Note: the PDK is modified. The flow below ran on ASAP7 with modified .lib files, in which the cells' delays, pin capacitances and power were randomly rescaled. The results are therefore not those of the original ASAP7. The other PDK files (.lef, .gds, wire RC) are unchanged.

### src/rtl/instr_fetch_unit.sv
// ---------------------------------------------------------------------------
// instr_fetch_unit
//
// Instruction-fetch stage. It holds the PC, drives a synchronous instruction
// ROM that has one cycle of read latency, and hands instruction / PC+step /
// valid to the IF/ID register. A one-entry hold buffer catches an instruction
// that returns from the ROM while the pipeline is stalled. The stalled
// instruction is therefore delivered exactly once.
//
// Ports:
//   clk            rising-edge clock
//   rst_n          asynchronous active-low reset
//   pc_write_i     1 = advance, 0 = stall
//   redirect_i     branch taken / jump; squashes wrong-path fetches
//   redirect_pc_i  redirect target PC
//   imem_en_o      ROM read enable
//   imem_addr_o    ROM address (low ADDR_B bits of the PC)
//   imem_rdata_i   ROM data, valid the cycle after an enabled read
//   instr_o        fetched instruction
//   pc_plus_o      PC of instr_o plus PC_STEP
//   instr_valid_o  instr_o / pc_plus_o are valid and not squashed
//   fetch_count_o  saturating count of delivered instructions
// ---------------------------------------------------------------------------
module instr_fetch_unit #(
  parameter int unsigned WIDTH_B  = 32,
  parameter int unsigned ADDR_B   = 10,
  parameter int unsigned PC_STEP  = 1,
  parameter int unsigned RESET_PC = 0
) (
  input  logic               clk,
  input  logic               rst_n,
  input  logic               pc_write_i,
  input  logic               redirect_i,
  input  logic [WIDTH_B-1:0] redirect_pc_i,
  output logic               imem_en_o,
  output logic [ADDR_B-1:0]  imem_addr_o,
  input  logic [WIDTH_B-1:0] imem_rdata_i,
  output logic [WIDTH_B-1:0] instr_o,
  output logic [WIDTH_B-1:0] pc_plus_o,
  output logic               instr_valid_o,
  output logic [WIDTH_B-1:0] fetch_count_o
);

  typedef enum logic {
    RUN  = 1'b0,
    HOLD = 1'b1
  } state_t;

  localparam logic [WIDTH_B-1:0] STEP_V  = WIDTH_B'(PC_STEP);
  localparam logic [WIDTH_B-1:0] RESET_V = WIDTH_B'(RESET_PC);

  state_t             state_q;
  state_t             state_d;
  logic [WIDTH_B-1:0] pc_q;
  logic [WIDTH_B-1:0] pc_next_seq;
  logic               f2_valid_q;
  logic [WIDTH_B-1:0] f2_pcp_q;
  logic [WIDTH_B-1:0] hold_q;
  logic [WIDTH_B-1:0] hold_pcp_q;
  logic               capture_hold;

  // The PC wraps naturally at WIDTH_B bits. The ROM sees only the low ADDR_B
  // bits, so it wraps at 2^ADDR_B.
  assign pc_next_seq = pc_q + STEP_V;
  assign imem_addr_o = pc_q[ADDR_B-1:0];

  // State register. HOLD means the hold buffer owns the instruction currently
  // presented downstream.
  always_ff @(posedge clk or negedge rst_n) begin
    if (!rst_n) begin
      state_q <= RUN;
    end else begin
      state_q <= state_d;
    end
  end

  // Next-state logic. A redirect always returns to RUN. A stall only enters
  // HOLD when an instruction is actually coming back from the ROM.
  always_comb begin
    state_d = state_q;
    unique case (state_q)
      RUN: begin
        if (!redirect_i && !pc_write_i && f2_valid_q) begin
          state_d = HOLD;
        end
      end
      HOLD: begin
        if (redirect_i || pc_write_i) begin
          state_d = RUN;
        end
      end
      default: state_d = RUN;
    endcase
  end

  // Output logic. In RUN the ROM data goes straight through. In HOLD the
  // buffered copy is presented instead. A redirect kills the valid flag in
  // either state.
  always_comb begin
    instr_o       = imem_rdata_i;
    pc_plus_o     = f2_pcp_q;
    instr_valid_o = 1'b0;
    capture_hold  = 1'b0;
    imem_en_o     = rst_n & (redirect_i | pc_write_i);
    unique case (state_q)
      RUN: begin
        instr_valid_o = rst_n & f2_valid_q & ~redirect_i;
        capture_hold  = ~redirect_i & ~pc_write_i & f2_valid_q;
      end
      HOLD: begin
        instr_o       = hold_q;
        pc_plus_o     = hold_pcp_q;
        instr_valid_o = rst_n & ~redirect_i;
      end
      default: begin
        instr_valid_o = 1'b0;
      end
    endcase
  end

  // PC and fetch-pipeline registers. The priority order is redirect, then
  // advance, then stall. When a stall begins with a fetch in flight, the
  // returning data is parked in the hold buffer, and the in-flight flag is
  // cleared so that the data is not presented twice.
  always_ff @(posedge clk or negedge rst_n) begin
    if (!rst_n) begin
      pc_q       <= RESET_V;
      f2_valid_q <= 1'b0;
      f2_pcp_q   <= '0;
      hold_q     <= '0;
      hold_pcp_q <= '0;
    end else if (redirect_i) begin
      pc_q       <= redirect_pc_i;
      f2_valid_q <= 1'b0;
    end else if (pc_write_i) begin
      pc_q       <= pc_next_seq;
      f2_valid_q <= 1'b1;
      f2_pcp_q   <= pc_next_seq;
    end else if (capture_hold) begin
      hold_q     <= imem_rdata_i;
      hold_pcp_q <= f2_pcp_q;
      f2_valid_q <= 1'b0;
    end
  end

  // Delivered-instruction counter. An instruction counts only in the cycle
  // the consumer accepts it. For a held instruction that is its release
  // cycle. The counter sticks at all-ones.
  always_ff @(posedge clk or negedge rst_n) begin
    if (!rst_n) begin
      fetch_count_o <= '0;
    end else if (instr_valid_o && pc_write_i && (fetch_count_o != '1)) begin
      fetch_count_o <= fetch_count_o + 1'b1;
    end
  end

endmodule

### config.mk
export PLATFORM = asap7
export DESIGN_NAME = instr_fetch_unit
export DESIGN_NICKNAME = d
export VERILOG_FILES = /design/src/rtl/instr_fetch_unit.sv
export SDC_FILE = /design/constraint.sdc
export NUM_CORES = 1
export LEC_CHECK = 0
export ABC_CLOCK_PERIOD_IN_PS = 360
export BUFFER_PORTS_ARGS = -buffer_cell BUFx2_ASAP7_75t_R
export CORE_ASPECT_RATIO = 0.8
export CORE_MARGIN = 1
export CORE_UTILIZATION = 57
export CORNER = TC
export CTS_BUF_LIST = BUFx8_ASAP7_75t_R BUFx16f_ASAP7_75t_R
export DETAILED_ROUTE_END_ITERATION = 6
export PLACE_DENSITY = 0.88
export SYNTH_ARGS = -nofsm -noshare
export SYNTH_HDL_FRONTEND = slang
export SYNTH_SLANG_ARGS = --single-unit
export TC_NLDM_LIB_FILES = /design/modified/asap7sc7p5t_AO_RVT_TT_nldm_211120.lib /design/modified/asap7sc7p5t_INVBUF_RVT_TT_nldm_220122.lib /design/modified/asap7sc7p5t_OA_RVT_TT_nldm_211120.lib /design/modified/asap7sc7p5t_SIMPLE_RVT_TT_nldm_211120.lib /design/modified/asap7sc7p5t_SEQ_RVT_TT_nldm_220123.lib
### constraint.sdc
# times in ps, capacitances in fF
create_clock -name clk -period 360 [get_ports clk]
set_input_delay 36 -clock clk [delete_from_list [all_inputs] [get_ports clk]]
set_output_delay 36 -clock clk [all_outputs]
set_load 0.5 [all_outputs]
### asap7_excerpts/config.mk
# Excerpt of asap7/config.mk
# A value set with ?= is a default, which the design's own settings replace.
export DONT_USE_CELLS          = *x1p*_ASAP7* *xp*_ASAP7*
export DONT_USE_CELLS          += SDF* ICG*
export PLACE_DENSITY ?= 0.60
export MIN_ROUTING_LAYER       ?= M2
export MIN_CLK_ROUTING_LAYER   ?= M4
export MAX_ROUTING_LAYER       ?= M7
### asap7_excerpts/tech.lef
# Excerpt of asap7/lef/asap7_tech_1x_201209.lef
LAYER M1
  TYPE ROUTING ;
  DIRECTION VERTICAL ;
  PITCH 0.036 ;
  WIDTH 0.018 ;
END M1
LAYER M2
  TYPE ROUTING ;
  DIRECTION HORIZONTAL ;
  WIDTH 0.018 ;
  PITCH 0.045 0.036 ;
END M2
LAYER M3
  TYPE ROUTING ;
  DIRECTION VERTICAL ;
  PITCH 0.036 ;
  WIDTH 0.018 ;
END M3
LAYER M4
  TYPE ROUTING ;
  DIRECTION HORIZONTAL ;
  PITCH 0.048 ;
  WIDTH 0.024 ;
END M4
LAYER M5
  TYPE ROUTING ;
  DIRECTION VERTICAL ;
  PITCH 0.048 ;
  WIDTH 0.024 ;
END M5
LAYER M6
  TYPE ROUTING ;
  DIRECTION HORIZONTAL ;
  PITCH 0.064 ;
  WIDTH 0.032 ;
END M6
LAYER M7
  TYPE ROUTING ;
  DIRECTION VERTICAL ;
  PITCH 0.064 ;
  WIDTH 0.032 ;
  TYPE ROUTING ;
  DIRECTION VERTICAL ;
END M7
# Excerpt of asap7/lef/asap7sc7p5t_28_R_1x_220121a.lef
SITE asap7sc7p5t
  CLASS CORE ;
  SIZE 0.054 BY 0.270 ;
END asap7sc7p5t
### asap7_excerpts/setRC.tcl
# Excerpt of asap7/setRC.tcl
# kohm/um and fF/um, for estimates until the routed wires are extracted.
set_layer_rc -layer M2 -resistance 4.62311E-02 -capacitance 1.84542E-01
set_layer_rc -layer M3 -resistance 3.63251E-02 -capacitance 1.53955E-01
set_layer_rc -layer M4 -resistance 2.03083E-02 -capacitance 1.89434E-01
set_layer_rc -layer M5 -resistance 1.93005E-02 -capacitance 1.71593E-01
set_layer_rc -layer M6 -resistance 1.18619E-02 -capacitance 1.76146E-01
set_layer_rc -layer M7 -resistance 1.25311E-02 -capacitance 1.47030E-01
set_wire_rc -signal -resistance 3.23151E-02 -capacitance 1.73323E-01
set_wire_rc -clock -resistance 5.13971E-02 -capacitance 1.44549E-01
### asap7_excerpts/modified/cells.lib
/* modified .lib: these are not the original PDK's values */
/* Excerpt of the modified library that the flow read. It holds, for a selection of cell families,
   the type with the most total area after synthesis. Some cells of the worst setup path after
   synthesis are included. Delay tables are given for some arcs of that path, cut to the rows and
   columns near its slews and loads. The other tables are samples, cut to their first index points.
   All files have the units and conditions of the first. Everything else is left out. */
/* /design/modified/asap7sc7p5t_AO_RVT_TT_nldm_211120.lib (modified) */
library (asap7sc7p5t_AO_RVT_TT_nldm_211120) {
  delay_model : table_lookup;
  capacitive_load_unit (1,ff);
  leakage_power_unit : "1pW";
  time_unit : "1ps";
  voltage_unit : "1V";
  nom_voltage : 0.7;
  lu_table_template (delay_template_7x7_x1) {
    variable_1 : input_net_transition;
    variable_2 : total_output_net_capacitance;
  }
  power_lut_template (power_template_7x7_x1) {
    variable_1 : input_transition_time;
    variable_2 : total_output_net_capacitance;
  }
  cell (AO21x1_ASAP7_75t_R) {
    area : 0.08748;
    leakage_power () {
      value : 78.8665;
    }
    pin (Y) {
      direction : output;
      function : "(A1 * A2) + (B)";
      timing () {
        related_pin : "A1";
        timing_sense : positive_unate;
        timing_type : combinational;
        cell_rise (delay_template_7x7_x1) {
          index_1 ("5, 10");
          index_2 ("0.72, 1.44, 2.88");
          values ( \
            "10.7702, 12.8842, 16.7254", \
            "11.4859, 13.5988, 17.4365" \
          );
        }
      }
      internal_power () {
        related_pin : "B";
        when : "(!A1 * !A2)";
        rise_power (power_template_7x7_x1) {
          index_1 ("5, 10, 20");
          index_2 ("0.72, 1.44, 2.88");
          values ( \
            "0.127351, 0.132459, 0.136641", \
            "0.122109, 0.126929, 0.131264", \
            "0.116973, 0.121035, 0.126507" \
          );
        }
      }
    }
    pin (A1) {
      direction : input;
      capacitance : 0.617188;
      rise_capacitance : 0.617188;
      fall_capacitance : 0.607702;
    }
    pin (A2) {
      direction : input;
      capacitance : 0.632722;
      rise_capacitance : 0.632722;
      fall_capacitance : 0.632267;
    }
    pin (B) {
      direction : input;
      capacitance : 0.633518;
      rise_capacitance : 0.626606;
      fall_capacitance : 0.633518;
    }
  }
}
/* /design/modified/asap7sc7p5t_INVBUF_RVT_TT_nldm_220122.lib (modified) */
library (asap7sc7p5t_INVBUF_RVT_TT_nldm_211120) {
  lu_table_template (delay_template_7x7_x1) {
    variable_1 : input_net_transition;
    variable_2 : total_output_net_capacitance;
  }
  cell (BUFx2_ASAP7_75t_R) {
    area : 0.0729;
    leakage_power () {
      value : 106.412;
    }
    pin (Y) {
      direction : output;
      function : "A";
    }
    pin (A) {
      direction : input;
      capacitance : 0.464823;
      rise_capacitance : 0.464823;
      fall_capacitance : 0.46478;
    }
  }
  cell (BUFx6f_ASAP7_75t_R) {
    area : 0.1458;
    pin (Y) {
      direction : output;
      function : "A";
      timing () {
        related_pin : "A";
        timing_sense : positive_unate;
        timing_type : combinational;
        cell_fall (delay_template_7x7_x1) {
          index_1 ("10, 20, 40, 80");
          index_2 ("2.88, 5.76, 11.52");
          values ( \
            "16.2709, 18.3413, 21.8073", \
            "19.5596, 21.6006, 25.067", \
            "25.0918, 27.2341, 30.8209", \
            "32.7322, 35.0642, 38.8007" \
          );
        }
      }
    }
    pin (A) {
      direction : input;
      capacitance : 1.0465;
      rise_capacitance : 1.04547;
      fall_capacitance : 1.0465;
    }
  }
  cell (INVx1_ASAP7_75t_R) {
    area : 0.04374;
    leakage_power () {
      value : 28.6489;
    }
    pin (Y) {
      direction : output;
      function : "!A";
      timing () {
        related_pin : "A";
        timing_sense : negative_unate;
        timing_type : combinational;
        cell_rise (delay_template_7x7_x1) {
          index_1 ("5, 10");
          index_2 ("0.72, 1.44, 2.88");
          values ( \
            "7.87415, 11.219, 17.7561", \
            "9.91727, 13.2421, 19.7367" \
          );
        }
      }
    }
    pin (A) {
      direction : input;
      capacitance : 0.557935;
      rise_capacitance : 0.557935;
      fall_capacitance : 0.557682;
    }
  }
}
/* /design/modified/asap7sc7p5t_OA_RVT_TT_nldm_211120.lib (modified) */
library (asap7sc7p5t_OA_RVT_TT_nldm_211120) {
  lu_table_template (delay_template_7x7_x1) {
    variable_1 : input_net_transition;
    variable_2 : total_output_net_capacitance;
  }
  cell (OA21x2_ASAP7_75t_R) {
    area : 0.10206;
    leakage_power () {
      value : 92.4674;
    }
    pin (Y) {
      direction : output;
      function : "(A1 * B) + (A2 * B)";
      timing () {
        related_pin : "A1";
        timing_sense : positive_unate;
        timing_type : combinational;
        cell_rise (delay_template_7x7_x1) {
          index_1 ("5, 10, 20");
          index_2 ("1.44, 2.88, 5.76");
          values ( \
            "12.8313, 15.0747, 18.9686", \
            "13.7565, 15.9984, 19.8875", \
            "15.7702, 17.9781, 21.874" \
          );
        }
      }
    }
    pin (A1) {
      direction : input;
      capacitance : 0.52695;
      rise_capacitance : 0.519788;
      fall_capacitance : 0.52695;
    }
    pin (A2) {
      direction : input;
      capacitance : 0.555646;
      rise_capacitance : 0.554728;
      fall_capacitance : 0.555646;
    }
    pin (B) {
      direction : input;
      capacitance : 0.544021;
      rise_capacitance : 0.544021;
      fall_capacitance : 0.536855;
    }
  }
}
/* /design/modified/asap7sc7p5t_SIMPLE_RVT_TT_nldm_211120.lib (modified) */
library (asap7sc7p5t_SIMPLE_RVT_TT_nldm_211120) {
  lu_table_template (delay_template_7x7_x1) {
    variable_1 : input_net_transition;
    variable_2 : total_output_net_capacitance;
  }
  power_lut_template (power_template_7x7_x1) {
    variable_1 : input_transition_time;
    variable_2 : total_output_net_capacitance;
  }
  cell (AND2x2_ASAP7_75t_R) {
    area : 0.08748;
    leakage_power () {
      value : 73.3951;
    }
    pin (Y) {
      direction : output;
      function : "(A * B)";
    }
    pin (A) {
      direction : input;
      capacitance : 0.449493;
      rise_capacitance : 0.449493;
      fall_capacitance : 0.437196;
    }
    pin (B) {
      direction : input;
      capacitance : 0.489479;
      rise_capacitance : 0.489203;
      fall_capacitance : 0.489479;
    }
  }
  cell (AND3x2_ASAP7_75t_R) {
    area : 0.10206;
    pin (Y) {
      direction : output;
      function : "(A * B * C)";
      timing () {
        related_pin : "B";
        timing_sense : positive_unate;
        timing_type : combinational;
        cell_fall (delay_template_7x7_x1) {
          index_1 ("10, 20");
          index_2 ("1.44, 2.88");
          values ( \
            "14.5122, 16.6899", \
            "17.2714, 19.5142" \
          );
        }
      }
    }
    pin (A) {
      direction : input;
      capacitance : 0.549126;
      rise_capacitance : 0.547924;
      fall_capacitance : 0.549126;
    }
    pin (B) {
      direction : input;
      capacitance : 0.512249;
      rise_capacitance : 0.512249;
      fall_capacitance : 0.501613;
    }
    pin (C) {
      direction : input;
      capacitance : 0.543226;
      rise_capacitance : 0.543226;
      fall_capacitance : 0.531835;
    }
  }
  cell (NAND2x1_ASAP7_75t_R) {
    area : 0.08748;
    leakage_power () {
      value : 60.2154;
    }
    pin (Y) {
      direction : output;
      function : "(!A) + (!B)";
      timing () {
        related_pin : "A";
        timing_sense : negative_unate;
        timing_type : combinational;
        cell_rise (delay_template_7x7_x1) {
          index_1 ("5, 10");
          index_2 ("0.72, 1.44");
          values ( \
            "6.33003, 8.13819", \
            "7.37642, 9.24394" \
          );
        }
      }
    }
    pin (A) {
      direction : input;
      capacitance : 0.851557;
      rise_capacitance : 0.851557;
      fall_capacitance : 0.820415;
    }
    pin (B) {
      direction : input;
      capacitance : 0.851685;
      rise_capacitance : 0.850405;
      fall_capacitance : 0.851685;
    }
  }
  cell (NOR2x1_ASAP7_75t_R) {
    area : 0.08748;
    leakage_power () {
      value : 50.8789;
    }
    pin (Y) {
      direction : output;
      function : "(!A * !B)";
      timing () {
        related_pin : "A";
        timing_sense : negative_unate;
        timing_type : combinational;
        cell_rise (delay_template_7x7_x1) {
          index_1 ("5, 10");
          index_2 ("0.72, 1.44");
          values ( \
            "8.73638, 11.3774", \
            "10.1517, 12.8136" \
          );
        }
      }
      internal_power () {
        related_pin : "B";
        rise_power (power_template_7x7_x1) {
          index_1 ("5, 10");
          index_2 ("0.72, 1.44, 2.88");
          values ( \
            "0.214396, 0.218598, 0.221617", \
            "0.207599, 0.214064, 0.215858" \
          );
        }
      }
    }
    pin (A) {
      direction : input;
      capacitance : 0.981333;
      rise_capacitance : 0.944468;
      fall_capacitance : 0.981333;
    }
    pin (B) {
      direction : input;
      capacitance : 0.996836;
      rise_capacitance : 0.996836;
      fall_capacitance : 0.994416;
    }
  }
  cell (OR3x1_ASAP7_75t_R) {
    area : 0.08748;
    pin (Y) {
      direction : output;
      function : "(A) + (B) + (C)";
      timing () {
        related_pin : "B";
        timing_sense : positive_unate;
        timing_type : combinational;
        cell_fall (delay_template_7x7_x1) {
          index_1 ("10, 20, 40");
          index_2 ("0.72, 1.44");
          values ( \
            "32.2848, 36.3365", \
            "34.9917, 39.0451", \
            "40.0544, 44.1572" \
          );
        }
      }
    }
    pin (A) {
      direction : input;
      capacitance : 0.532358;
      rise_capacitance : 0.532358;
      fall_capacitance : 0.530471;
    }
    pin (B) {
      direction : input;
      capacitance : 0.497756;
      rise_capacitance : 0.487569;
      fall_capacitance : 0.497756;
    }
    pin (C) {
      direction : input;
      capacitance : 0.498013;
      rise_capacitance : 0.486876;
      fall_capacitance : 0.498013;
    }
  }
  cell (OR4x1_ASAP7_75t_R) {
    area : 0.10206;
    leakage_power () {
      value : 47.9665;
    }
    pin (Y) {
      direction : output;
      function : "(A) + (B) + (C) + (D)";
    }
    pin (A) {
      direction : input;
      capacitance : 0.536558;
      rise_capacitance : 0.536558;
      fall_capacitance : 0.533248;
    }
    pin (B) {
      direction : input;
      capacitance : 0.496669;
      rise_capacitance : 0.486967;
      fall_capacitance : 0.496669;
    }
    pin (C) {
      direction : input;
      capacitance : 0.492999;
      rise_capacitance : 0.483326;
      fall_capacitance : 0.492999;
    }
    pin (D) {
      direction : input;
      capacitance : 0.510509;
      rise_capacitance : 0.499313;
      fall_capacitance : 0.510509;
    }
  }
  cell (OR5x1_ASAP7_75t_R) {
    area : 0.11664;
    pin (Y) {
      direction : output;
      function : "(A) + (B) + (C) + (D) + (E)";
      timing () {
        related_pin : "E";
        timing_sense : positive_unate;
        timing_type : combinational;
        cell_fall (delay_template_7x7_x1) {
          index_1 ("5, 10");
          index_2 ("0.72, 1.44");
          values ( \
            "51.3339, 56.484", \
            "52.579, 57.6876" \
          );
        }
      }
    }
    pin (A) {
      direction : input;
      capacitance : 0.464995;
      rise_capacitance : 0.464995;
      fall_capacitance : 0.463767;
    }
    pin (B) {
      direction : input;
      capacitance : 0.4227;
      rise_capacitance : 0.41234;
      fall_capacitance : 0.4227;
    }
    pin (C) {
      direction : input;
      capacitance : 0.421205;
      rise_capacitance : 0.410548;
      fall_capacitance : 0.421205;
    }
    pin (D) {
      direction : input;
      capacitance : 0.421772;
      rise_capacitance : 0.411337;
      fall_capacitance : 0.421772;
    }
    pin (E) {
      direction : input;
      capacitance : 0.45535;
      rise_capacitance : 0.444158;
      fall_capacitance : 0.45535;
    }
  }
  cell (TIEHIx1_ASAP7_75t_R) {
    area : 0.04374;
    leakage_power () {
      value : 0.666393;
    }
    pin (H) {
      direction : output;
      function : "1";
    }
  }
  cell (XNOR2x2_ASAP7_75t_R) {
    area : 0.16038;
    leakage_power () {
      value : 127.73;
    }
    pin (Y) {
      direction : output;
      function : "(A * B) + (!A * !B)";
      timing () {
        related_pin : "A";
        timing_sense : positive_unate;
        timing_type : combinational;
        when : "B";
        cell_rise (delay_template_7x7_x1) {
          index_1 ("5, 10");
          index_2 ("1.44, 2.88, 5.76");
          values ( \
            "20.78, 24.287, 30.3094", \
            "21.8756, 25.3821, 31.4058" \
          );
        }
      }
    }
    pin (A) {
      direction : input;
      capacitance : 0.826757;
      rise_capacitance : 0.823134;
      fall_capacitance : 0.826757;
    }
    pin (B) {
      direction : input;
      capacitance : 0.799296;
      rise_capacitance : 0.799296;
      fall_capacitance : 0.710404;
    }
  }
}
/* /design/modified/asap7sc7p5t_SEQ_RVT_TT_nldm_220123.lib (modified) */
library (asap7sc7p5t_SEQ_RVT_TT_nldm_220123) {
  lu_table_template (delay_template_7x7) {
    variable_1 : input_net_transition;
    variable_2 : total_output_net_capacitance;
  }
  power_lut_template (passive_power_template_7x1) {
    variable_1 : input_transition_time;
  }
  cell (DFFASRHQNx1_ASAP7_75t_R) {
    area : 0.37908;
    leakage_power () {
      value : 222.187;
    }
    pin (QN) {
      direction : output;
      function : "IQN";
      timing () {
        related_pin : "CLK";
        timing_sense : non_unate;
        timing_type : rising_edge;
        cell_fall (delay_template_7x7) {
          index_1 ("5, 10, 20");
          index_2 ("0.72, 1.44, 2.88");
          values ( \
            "38.7141, 43.0184, 49.7399", \
            "39.9806, 44.2948, 51.0196", \
            "42.465, 46.7805, 53.5066" \
          );
        }
      }
    }
    pin (CLK) {
      direction : input;
      capacitance : 0.481415;
      rise_capacitance : 0.481415;
      fall_capacitance : 0.47954;
      internal_power () {
        when : "(!D * !RESETN * !SETN * !QN)";
        rise_power (passive_power_template_7x1) {
          index_1 ("5, 10");
          values ( \
            "0.264344, 0.261467" \
          );
        }
      }
    }
    pin (D) {
      direction : input;
      capacitance : 0.584146;
      rise_capacitance : 0.584146;
      fall_capacitance : 0.581105;
    }
    pin (RESETN) {
      direction : input;
      capacitance : 0.769382;
      rise_capacitance : 0.769382;
      fall_capacitance : 0.766817;
    }
    pin (SETN) {
      direction : input;
      capacitance : 1.12263;
      rise_capacitance : 1.12033;
      fall_capacitance : 1.12263;
    }
    ff (IQN,IQNN) {
      clear : "!SETN";
      clocked_on : "CLK";
      next_state : "!D";
      preset : "!RESETN";
    }
  }
}
Results with the modified .lib:
## Use of the excerpt's cells after synthesis

Instances and area:

| cell | number | area (um^2) |
|---|---|---|
| DFFASRHQNx1 | 162 | 61.411 |
| AO21x1 | 100 | 8.748 |
| NOR2x1 | 89 | 7.786 |
| AND2x2 | 59 | 5.161 |
| BUFx2 | 68 | 4.957 |
| OA21x2 | 45 | 4.593 |
| NAND2x1 | 48 | 4.199 |
| XNOR2x2 | 25 | 4.010 |
| INVx1 | 84 | 3.674 |
| OR4x1 | 34 | 3.470 |
| OR3x1 | 37 | 3.237 |
| OR5x1 | 7 | 0.816 |
| BUFx6f | 4 | 0.583 |
| AND3x2 | 1 | 0.102 |
| TIEHIx1 | 1 | 0.044 |
| other types (21) | 157 | 19.114 |
| all cells | 921 | 131.905 |

## Cell delays on the worst setup path before layout

OpenSTA, ideal clock, no wires.

| start of the path | value |
|---|---|
| kind | register to register |
| clock arrival at the launching flip-flop | 0.0 ps |

Arcs:

| cell | pins | transitions | input transition (ps) | fanout | load capacitance (fF) | cell delay (ps) |
|---|---|---|---|---|---|---|
| DFFASRHQNx1 | CLK -> QN | rise -> fall | 0.0 | 1 | 1.05 | 39.4 |
| BUFx6f | A -> Y | fall -> fall | 17.9 | 7 | 4.43 | 20.0 |
| OR5x1 | E -> Y | fall -> fall | 9.1 | 1 | 1.05 | 54.7 |
| BUFx6f | A -> Y | fall -> fall | 21.1 | 10 | 6.13 | 22.1 |
| OR3x1 | B -> Y | fall -> fall | 10.9 | 1 | 1.05 | 34.4 |
| BUFx6f | A -> Y | fall -> fall | 16.2 | 8 | 4.76 | 19.7 |
| OR3x1 | A -> Y | fall -> fall | 9.4 | 1 | 1.05 | 32.0 |
| BUFx6f | A -> Y | fall -> fall | 16.1 | 8 | 4.77 | 19.6 |
| OR5x1 | E -> Y | fall -> fall | 9.4 | 1 | 0.50 | 50.9 |
| AND3x2 | B -> Y | fall -> fall | 16.4 | 1 | 0.58 | 15.0 |

| at the end point | value |
|---|---|
| arrival time | 307.6 ps |
| required time | 354.6 ps |
| slack | 47.0 ps |

Results with the modified .lib:
==> results.json <==
{
  "gp_congestion": 0.576,
  "syn_inst": 921,
  "peakVddDrop_mv": 5.56,
  "power_density_mw_per_mm2": 10700,
  "hold_viol": 0,
  "portBuffers": 175,
  "die_w_um": 19.0,
  "drc_errors": 0,
  "worstMarginPinSlew_ps": 315,
  "drtIter0Drc": 267,
  "cp-end-kind": "output pin",
  "die_y_um": 15.6,
  "endpoint": "pc_plus_o[15]",
  "clk_path_buf_depth": 2,
  "ctsResizeCount": 0,
  "drt_wl_total_um": 2920,
  "yosys_warnings": 1,
  "num_vias": 10164,
  "p_int_w": 0.00129,
  "power_w": 0.00178,
  "setup-violations-final": 0,
  "dr.pass1.iters": 6,
  "routedWlPerCell_um": 2.02,
  "final_cell_mix": "282 x BUFx2, 162 x DFFASRHQNx1, 162 x TIEHIx1",
  "die_area_sq_um": 297,
  "ys_seq_area_frac": 0.466,
  "clkPwrFrac": 0.416,
  "cts.sinks": 162,
  "synth_area_sq_um": 132,
  "sequentialPowerShare": 0.364,
  "grt.overflow.total": 0,
  "clk_pin_slew_ps": 13,
  "final_cells": 1446,
  "dpl.hpwl_um": 2030,
  "regToRegSetupSlack_ps": 32,
  "syn_area_per_cell_sq_um": 0.143,
  "status": "finished clean",
  "reg2reg_depth": 5,
  "crit_required_ps": 324,
  "layout_min_cycle_time_ps": 336,
  "grt_pass1_wl_um": 4560,
  "nets": 1401,
  "worstPathMaxFanout": 82,
  "cp_data_arrival_time_ps": 300,
  "clock_latency_ps": 70,
  "first_global_vias": 8916,
  "drive_above_1_share": 0.366,
  "switching_share": 0.278,
  "grt_max_degree": 93,
  "tns_ps": 0,
  "area_growth_syn_to_layout_pct": 26.9,
  "root_buffer": "BUFx8",
  "r2r-end": "fetch_count_o[27]$_DFFE_PN0P_",
  "slew_viol_final": 0,
  "rows": 50,
  "min_period_over_period": 0.932,
  "numCtsBuffers": 17,
  "cts_tree": "done",
  "yosysUniqueCellTypes": 36,
  "cp-start-kind": "flip-flop",
  "p_sw_w": 0.000495,
  "combPwrFrac": 0.220,
  "m2Wirelength_um": 1020,
  "cts_max_level": 4,
  "layout_commonest_cell": "BUFx2",
  "timing.rr.start": "fetch_count_o[0]$_DFFE_PN0P_",
  "placedCellCount": 1306,
  "fp.coreArea_sq_um": 229,
  "crit_type": "flip-flop to output pin",
  "yosys_most_used_dff": "DFFASRHQNx1",
  "m3_length_um": 1380,
  "grt_usage": 0.117,
  "fmax_mhz": 2980,
  "startpoint": "state_q$_DFF_PN0_",
  "skew_ps": 8.71,
  "insertedDiodeCount": 0,
  "vias_per_cell": 7.03,
  "synth_seq_cells": 162,
  "maxCapViolCount": 0,
  "detail-route-antenna-nets": 0,
  "rsz0062_at_grt": "false",
  "wl_m4_um": 428,
  "async_flop_share": 1.00,
  "maxSlewHeadroom": 0.0166,
  "worstHoldPathType": "input pin to async pin",
  "start_util": 0.576,
  "p_leak_nw": 80.4,
  "pin_count": 176
}
stage by stage:
| step | instance area, sq um | hold slack, ps | utilization | setup slack, ps |
|---|---|---|---|---|
| global route | 167 | 0.727 | 0.731 | 24.1 |
| floorplan | 139 | 20.3 | - | 47.0 |
| CTS | 165 | 0.222 | 0.720 | 32.8 |
| detailed placement | 151 | 41.2 | 0.661 | 37.4 |
| global placement | 151 | 40.9 | 0.661 | 43.1 |
| finish | 167 | 0.590 | 0.731 | 24.4 |
synth_stat cells (2+ instances only):
cell,number,share of area
OR5x1,7,0.0062
AO21x1,100,0.066
XNOR2x2,25,0.030
NAND2x1,48,0.032
AO221x1,6,0.0066
AND2x2,59,0.039
DFFASRHQNx1,162,0.47
BUFx2,68,0.038
INVx1,84,0.028
AOI211x1,3,0.0040
OAI21x1,15,0.013
OR2x2,14,0.0093
BUFx6f,4,0.0044
OA211x2,8,0.0071
AO32x1,3,0.0027
AND4x1,7,0.0054
OR3x1,37,0.025
AOI21x1,50,0.044
NOR3x1,7,0.0085
NOR2x1,89,0.059
AOI22x1,5,0.0055
OAI22x1,2,0.0022
OA21x2,45,0.035
AO22x1,6,0.0060
AND3x1,20,0.013
OR4x1,34,0.026
AOI221x1,4,0.0062
per-layer routing:
layer,vias up,share of wire,track usage
M2,5421,0.35,0.295
M6,0,0,0
M4,111,0.15,0.0400
M3,872,0.47,0.220
M1,3758,-,-
M7,-,0,0
M5,2,0.029,0.0251
how the worst min path moves through the flow:
stage | from | end | slack, ps | cells past startpoint
after global routing | imem_rdata_i[3] | hold_q[3]$_DFFE_PN0P_ | 0.7 | 3
final | rst_n | pc_q[5]$_DFFE_PN0P_ | 0.6 | 2
after CTS | imem_rdata_i[12] | hold_q[12]$_DFFE_PN0P_ | 0.2 | 3
after detailed placement | hold_pcp_q[3]$_DFFE_PN0P_ | hold_pcp_q[3]$_DFFE_PN0P_ | 41 | 1
after global placement | f2_pcp_q[15]$_DFFE_PN0P_ | f2_pcp_q[15]$_DFFE_PN0P_ | 41 | 1
after floorplan | rst_n | f2_pcp_q[0]$_DFFE_PN0P_ | 20 | 0
cell families after synthesis:
logic type / synth area share
flip-flops: 0.466
XOR/XNOR: 0.0316
other: 0.000332
AO/OA/AOI/OAI: 0.207
buffers and inverters: 0.0699
AND/OR/NAND/NOR: 0.225
flip-flops by register name (all words and copies together) (netlist names):
signal / cells
hold_pcp_q: 32
state_q: 1
fetch_count_o: 32
pc_q: 32
f2_valid_q: 1
hold_q: 32
f2_pcp_q: 32
power by group through the flow:
stage	Combinational, W	Sequential (W)	Clock, W
4_1_cts	0.000384	0.000648	0.000745
3_5_place_dp	0.000366	0.000656	0
6_report	0.000393	0.000649	0.000742
3_3_place_gp	0.000360	0.000653	0
5_1_grt	0.000412	0.000654	0.000764
2_1_floorplan	0.000270	0.000641	0
layout make-up:
type	count	area, sq um
tap	100	2.92
clock buffer	19	5.95
multi-input combinational	602	61.2
clock inverter	13	2.36
inverter	84	3.69
sequential	162	61.4
timing repair buffer	304	22.7
fill	1025	61.5
tie	162	7.09
timing repair:
item                      in CTS  in global routing
hold buffers                  74                 34
hold endpoints to repair      60                 34
setup buffers                  0                  0
critical path, cell delays in order, from the launching register on:
cell	delay [ps]
DFFASRHQNx1	61
BUFx6f	36
AND2x2	47
AOI21x1	8
BUFx2	19
No activity file was read; power rests on OpenSTA's default activity.
